## config.mk

```make
export PLATFORM = asap7
export DESIGN_NAME = apb_bridge_ctrl
export DESIGN_NICKNAME = d
export VERILOG_FILES = /design/src/rtl/apb_bridge_pkg.sv /design/src/rtl/ahb_slave_if.sv /design/src/rtl/apb_bridge_ctrl.sv
export SDC_FILE = /design/constraint.sdc
export NUM_CORES = 1
export LEC_CHECK = 0
export CAP_MARGIN = 10
export CORE_MARGIN = 2
export CORE_UTILIZATION = 40
export CORNER = TC
export CTS_CLUSTER_DIAMETER = 40
export CTS_CLUSTER_SIZE = 10
export DETAILED_ROUTE_END_ITERATION = 7
export DONT_BUFFER_PORTS = 1
export PLACE_DENSITY = 0.68
export SKIP_LAST_GASP = 1
export SLEW_MARGIN = 20
export SYNTH_ARGS = -nofsm -noshare
export SYNTH_HDL_FRONTEND = slang
export SYNTH_SLANG_ARGS = --single-unit
```

## constraint.sdc

```tcl
# times in ps, capacitances in fF
create_clock -name Hclk -period 330 [get_ports Hclk]
set_clock_uncertainty 5 [all_clocks]
set_input_delay 16.5 -clock Hclk [delete_from_list [all_inputs] [get_ports Hclk]]
set_output_delay 16.5 -clock Hclk [all_outputs]
set_load 3 [all_outputs]
```

## src/rtl/apb_bridge_pkg.sv

```systemverilog
// Shared types and constants for the AHB-to-APB bridge controller.
package apb_bridge_pkg;

   typedef enum logic [2:0] {
      ST_IDLE,
      ST_WWAIT,
      ST_READ,
      ST_WRITE,
      ST_WRITEP,
      ST_RENABLE,
      ST_WENABLE,
      ST_WENABLEP
   } state_t;

   localparam logic [1:0] HTRANS_IDLE   = 2'b00;
   localparam logic [1:0] HTRANS_BUSY   = 2'b01;
   localparam logic [1:0] HTRANS_NONSEQ = 2'b10;
   localparam logic [1:0] HTRANS_SEQ    = 2'b11;

   localparam logic [1:0] HRESP_OKAY = 2'b00;

   localparam int unsigned NUM_SLV_DEF   = 3;
   localparam logic [31:0] BASE_ADDR_DEF = 32'h8000_0000;
   localparam logic [31:0] SLV_SIZE_DEF  = 32'h0400_0000;

endpackage

```

## src/rtl/ahb_slave_if.sv

```systemverilog
// AHB-side front end: address/data pipeline registers, transfer qualification
// and one-hot slave decode for the current and the two delayed addresses.
module ahb_slave_if
   import apb_bridge_pkg::*;
#(
   parameter int unsigned       ADDR_W    = 32,
   parameter int unsigned       DATA_W    = 32,
   parameter int unsigned       NUM_SLV   = NUM_SLV_DEF,
   parameter logic [ADDR_W-1:0] BASE_ADDR = BASE_ADDR_DEF,
   parameter logic [ADDR_W-1:0] SLV_SIZE  = SLV_SIZE_DEF
) (
   input  logic               Hclk,
   input  logic               Hresetn,
   input  logic               Hwrite,
   input  logic [1:0]         Htrans,
   input  logic [ADDR_W-1:0]  Haddr,
   input  logic [DATA_W-1:0]  Hwdata,
   input  logic               Hreadyin,
   output logic               valid,
   output logic [ADDR_W-1:0]  Haddr1,
   output logic [ADDR_W-1:0]  Haddr2,
   output logic [DATA_W-1:0]  Hwdata1,
   output logic               Hwritereg,
   output logic [NUM_SLV-1:0] sel_now,
   output logic [NUM_SLV-1:0] sel_d1,
   output logic [NUM_SLV-1:0] sel_d2
);

   localparam logic [ADDR_W:0] BASE_W = {1'b0, BASE_ADDR};
   localparam logic [ADDR_W:0] SLV_W  = {1'b0, SLV_SIZE};

   // One extra bit makes addresses below the window wrap to a huge offset,
   // so a single range test per slave also rejects them.
   function automatic logic [NUM_SLV-1:0] decode(input logic [ADDR_W-1:0] addr);
      logic [ADDR_W:0] off;
      logic [ADDR_W:0] lo;
      decode = '0;
      off    = {1'b0, addr} - BASE_W;
      for (int unsigned i = 0; i < NUM_SLV; i++) begin
         lo = (ADDR_W+1)'(i) * SLV_W;
         if (off >= lo && off < lo + SLV_W)
            decode = decode | (NUM_SLV'(1) << i);
      end
   endfunction

   always_ff @(posedge Hclk or negedge Hresetn) begin
      if (!Hresetn) begin
         Haddr1    <= '0;
         Haddr2    <= '0;
         Hwdata1   <= '0;
         Hwritereg <= 1'b0;
      end else begin
         Haddr1    <= Haddr;
         Haddr2    <= Haddr1;
         Hwdata1   <= Hwdata;
         Hwritereg <= Hwrite;
      end
   end

   always_comb begin
      sel_now = decode(Haddr);
      sel_d1  = decode(Haddr1);
      sel_d2  = decode(Haddr2);
      valid   = Hreadyin && (Htrans == HTRANS_NONSEQ || Htrans == HTRANS_SEQ) && (|sel_now);
   end

endmodule

```

## src/rtl/apb_bridge_ctrl.sv

```systemverilog
// APB sequencer of the AHB2APB bridge: converts qualified AHB transfers into
// APB SETUP/ENABLE phases and stalls the AHB master while they complete.
module apb_bridge_ctrl
   import apb_bridge_pkg::*;
#(
   parameter int unsigned       ADDR_W    = 32,
   parameter int unsigned       DATA_W    = 32,
   parameter int unsigned       NUM_SLV   = NUM_SLV_DEF,
   parameter logic [ADDR_W-1:0] BASE_ADDR = BASE_ADDR_DEF,
   parameter logic [ADDR_W-1:0] SLV_SIZE  = SLV_SIZE_DEF
) (
   input  logic               Hclk,
   input  logic               Hresetn,
   input  logic               Hwrite,
   input  logic [1:0]         Htrans,
   input  logic [ADDR_W-1:0]  Haddr,
   input  logic [DATA_W-1:0]  Hwdata,
   input  logic               Hreadyin,
   output logic               Hreadyout,
   output logic [DATA_W-1:0]  Hrdata,
   output logic [1:0]         Hresp,
   input  logic [DATA_W-1:0]  Prdata,
   output logic [ADDR_W-1:0]  Paddr,
   output logic [DATA_W-1:0]  Pwdata,
   output logic               Pwrite,
   output logic [NUM_SLV-1:0] Pselx,
   output logic               Penable
);

   state_t               state;
   logic                 valid;
   logic                 Hwritereg;
   logic [ADDR_W-1:0]    Haddr1;
   logic [ADDR_W-1:0]    Haddr2;
   logic [DATA_W-1:0]    Hwdata1;
   logic [NUM_SLV-1:0]   sel_now;
   logic [NUM_SLV-1:0]   sel_d1;
   logic [NUM_SLV-1:0]   sel_d2;

   ahb_slave_if #(
      .ADDR_W   (ADDR_W),
      .DATA_W   (DATA_W),
      .NUM_SLV  (NUM_SLV),
      .BASE_ADDR(BASE_ADDR),
      .SLV_SIZE (SLV_SIZE)
   ) u_ahb_slave_if (
      .Hclk     (Hclk),
      .Hresetn  (Hresetn),
      .Hwrite   (Hwrite),
      .Htrans   (Htrans),
      .Haddr    (Haddr),
      .Hwdata   (Hwdata),
      .Hreadyin (Hreadyin),
      .valid    (valid),
      .Haddr1   (Haddr1),
      .Haddr2   (Haddr2),
      .Hwdata1  (Hwdata1),
      .Hwritereg(Hwritereg),
      .sel_now  (sel_now),
      .sel_d1   (sel_d1),
      .sel_d2   (sel_d2)
   );

   assign Hrdata = Prdata;
   assign Hresp  = HRESP_OKAY;

   always_ff @(posedge Hclk or negedge Hresetn) begin
      if (!Hresetn) begin
         state     <= ST_IDLE;
         Pselx     <= '0;
         Penable   <= 1'b0;
         Pwrite    <= 1'b0;
         Paddr     <= '0;
         Pwdata    <= '0;
         Hreadyout <= 1'b1;
      end else begin
         case (state)
            ST_IDLE, ST_RENABLE, ST_WENABLE: begin
               if (valid && Hwrite) begin
                  state     <= ST_WWAIT;
                  Pselx     <= '0;
                  Penable   <= 1'b0;
                  Hreadyout <= 1'b1;
               end else if (valid) begin
                  state     <= ST_READ;
                  Paddr     <= Haddr;
                  Pselx     <= sel_now;
                  Pwrite    <= 1'b0;
                  Penable   <= 1'b0;
                  Hreadyout <= 1'b0;
               end else begin
                  state     <= ST_IDLE;
                  Pselx     <= '0;
                  Penable   <= 1'b0;
                  Hreadyout <= 1'b1;
               end
            end
            // Write data arrives one cycle after its address, so the SETUP
            // phase uses the once-delayed address with the live data bus.
            ST_WWAIT: begin
               Paddr   <= Haddr1;
               Pwdata  <= Hwdata;
               Pselx   <= sel_d1;
               Pwrite  <= 1'b1;
               Penable <= 1'b0;
               if (valid) begin
                  state     <= ST_WRITEP;
                  Hreadyout <= 1'b0;
               end else begin
                  state     <= ST_WRITE;
                  Hreadyout <= 1'b1;
               end
            end
            ST_READ: begin
               state     <= ST_RENABLE;
               Penable   <= 1'b1;
               Hreadyout <= 1'b1;
            end
            ST_WRITE: begin
               Penable <= 1'b1;
               if (valid) begin
                  state     <= ST_WENABLEP;
                  Hreadyout <= 1'b0;
               end else begin
                  state     <= ST_WENABLE;
                  Hreadyout <= 1'b1;
               end
            end
            ST_WRITEP: begin
               state     <= ST_WENABLEP;
               Penable   <= 1'b1;
               Hreadyout <= 1'b0;
            end
            // The stalled follow-on write sits two stages back in the pipeline.
            ST_WENABLEP: begin
               Penable <= 1'b0;
               if (Hwritereg) begin
                  Paddr  <= Haddr2;
                  Pwdata <= Hwdata1;
                  Pselx  <= sel_d2;
                  Pwrite <= 1'b1;
                  if (valid) begin
                     state     <= ST_WRITEP;
                     Hreadyout <= 1'b0;
                  end else begin
                     state     <= ST_WRITE;
                     Hreadyout <= 1'b1;
                  end
               end else begin
                  state     <= ST_READ;
                  Paddr     <= Haddr;
                  Pselx     <= sel_now;
                  Pwrite    <= 1'b0;
                  Hreadyout <= 1'b0;
               end
            end
            default: begin
               state     <= ST_IDLE;
               Pselx     <= '0;
               Penable   <= 1'b0;
               Hreadyout <= 1'b1;
            end
         endcase
      end
   end

endmodule

```

==> impl_metrics.toml <==
[status]
outcome = "finished, final reports clean"

[logic_synthesis]
synth-seq-cells = 170
synth_compound_gate_area_share = 0.198
synthAdderAreaFrac = 0
synth_area_per_cell_sq_um = 0.164
synth_cell_types = 31
yosys_most_used_dff = "DFFASRHQNx1"
synthSimpleGateAreaFrac = 0.0925
async_flop_share = 1.00
netlist_top_cells_area = "DFFASRHQNx1 (61%), INVx1 (4.7%), BUFx2 (4.4%)"
syn_inst = 650
synth_area_leader_cell = "DFFASRHQNx1"
synth_top_area_frac = 0.606
synth_seq_area_share = 0.606
syn_area_sq_um = 106
synth.top_cells.by_count = "DFFASRHQNx1 (170), INVx1 (114), BUFx2 (64), NAND2x1 (42), OA211x2 (38)"
ys_warn_count = 1
synth.most_common_cell = "DFFASRHQNx1"
synth_comb_area_leader = "compound AO/OA/AOI/OAI gates"
synth-xor-area-share = 0

[drt]
wl_per_cell_um = 2.01
first_pass_iters = 3
antenna_left = 0
dr.first_iter.drc_count = 237
drt-total-wl_um = 2640
via_per_inst = 6.29
drc_errors = 0
via_count = 8248

[floorplanning]
start_util = 0.412
die_x_um = 20.3
io_pins = 206
dieArea_sq_um = 412
die_h_um = 20.3
coreArea_sq_um = 258
num_rows = 59

[setup_path]
endpoint_kind = "flip-flop"
path_class = "reg2reg"
critPathLaunchType = "flip-flop"
max_stage_delay_ps = 78
path_max_fanout = 12
cp.arrival_ps = 376
crit_path_top_delay_cell = "DFFASRHQNx1"
crit_chain = "NAND2x1 > OR2x2 > AND2x2 > INVx2 > BUFx3 > NOR2x1 > OA21x2"
required_ps = 390

[finish]
instances_no_fill = 1311
fin_nets = 1283
area_growth_pct = 39.5
drive_gt1_frac = 0.447
antenna_cells = 0
fillers = 1115

[power_and_ir_drop]
leakagePower_nw = 97.6
power.density_nw_per_um2 = 16900
p_switching_w = 0.00101
p_sw_frac = 0.401
seq_power_share = 0.339
power.share.clock = 0.201
p_int_w = 0.00151
p_total_w = 0.00251
combPwrFrac = 0.460
ir_drop_v = 0.00801

[clock_tree]
clockBufferDepth = 2
clk_pin_slew_ps = 16
post-cts-setup-buffers = 0
cts_tree = "built"
cts_buffers = 17
clk_latency_ps = 86
cts.sinks = 170
htree_num_levels = 4
root_buffer = "BUFx4"
ctsHoldBuffers = 184

[timing]
tightest_slew_ps = 146
rsz0062_at_grt = "false"
relSlewSlack = 0.545
period_share = 0.959
drv_slew = 0
fmax_mhz = 3160
setup_violations = 0
hold_violations = 0
finalSetupTns_ps = 0
fin_crit_ps = 317

[worst_hold_path]
min-delay-path-class = "in2async"

[place]
dp_hpwl_um = 1510
portBuffers = 0
gp_congestion = 0.529
place_inst = 881

[grt]
grt_pass1_wl_um = 3540
grt_pass1_vias = 6598
grtUsageTotal = 0.0663
grt_max_degree = 170
gr-total-overflow = 0

[run]
max_cap_viol_count = 0
## metal layers
metal | vias to the layer above | global-route usage | routed length, um
M1 | 2990 | - | -
M2 | 4481 | 0.147 | 881
M3 | 620 | 0.125 | 1310
M4 | 131 | 0.0321 | 334
M5 | 26 | 0.0221 | 108
M6 | 0 | 0.00206 | 3
M7 | - | 0 | 0
## power by group through the flow
stage	logic, W	clock network [W]	registers [W]
detailed placement	0.00106	0	0.000863
finish	0.00115	0.000505	0.000853
floorplan	0.000998	0	0.000849
global placement	0.00104	0	0.000862
global route	0.00122	0.000528	0.000861
CTS	0.00111	0.000511	0.000852
## stage by stage
step / setup slack, ps / hold WS [ps] / cell area, sq um / utilization
2_1_floorplan: 9.12 / -15.2 / 114 / -
3_3_place_gp: 25.3 / -3.64 / 113 / 0.439
3_5_place_dp: 23.5 / -3.80 / 113 / 0.439
4_1_cts: 18.2 / -74.6 / 132 / 0.511
5_1_grt: 4.33 / 1.61 / 148 / 0.575
6_report: 13.5 / 3.95 / 148 / 0.575
## final cells by class
cell class / count / area (sq um) / area share
Clock inverter: 11 / 1.28 / 0.00865
Clock buffer: 20 / 3.85 / 0.0259
Tie cell: 172 / 7.52 / 0.0507
Timing Repair Buffer: 416 / 31.9 / 0.215
Sequential cell: 170 / 64.4 / 0.434
Tap cell: 118 / 3.44 / 0.0232
Multi-Input combinational cell: 290 / 30.9 / 0.208
Inverter: 114 / 5.00 / 0.0337
## path summary, 6_finish.rpt
kind	end	cells after the start	start	slack [ps]
worst max-delay path	Paddr[28]	7	state[1]	13
worst min-delay path	Hreadyout	6	Hresetn	4
worst max register to register	Paddr[28]	7	state[1]	13
worst min register to register	u_ahb_slave_if.Haddr2[11]	1	u_ahb_slave_if.Haddr1[11]	38
max in group asynchronous	u_ahb_slave_if.Haddr2[29]	7	Hresetn	195
min in group Hclk	Pselx[1]	5	Hreadyin	4
## critical path, delay by kind of cell, from the launching register on
family | cells | cell delay, ps
buf+inv | 2 | 56
flops | 1 | 78
simple gates | 4 | 129
compound gates | 1 | 27
## layout by cell type (no fill, tap or decap), drive strengths merged, types with 30 or more instances in the layout
cell type,netlist,final
DFFASRHQN,170,170
BUF,74,436
NOR2,34,34
OAI21,32,32
OA211,38,38
NAND2,42,42
OA21,34,34
AO221,31,31
INV,114,124
AO21,30,30
TIEHI,1,170
## flip-flops by register name, indices dropped and copies added (netlist names)
register,cells
Hreadyout,1
Paddr,32
Penable,1
Pselx,3
Pwdata,32
Pwrite,1
state,3
u_ahb_slave_if.Haddr1,32
u_ahb_slave_if.Haddr2,32
u_ahb_slave_if.Hwdata1,32
u_ahb_slave_if.Hwritereg,1
## cell families after synthesis
family	count (synthesis)
AOI/OAI and AO/OA	182
buffers and inverters	188
DFF	170
other	2
and+or+nand+nor	108
(Power assumes the default switching activity.)
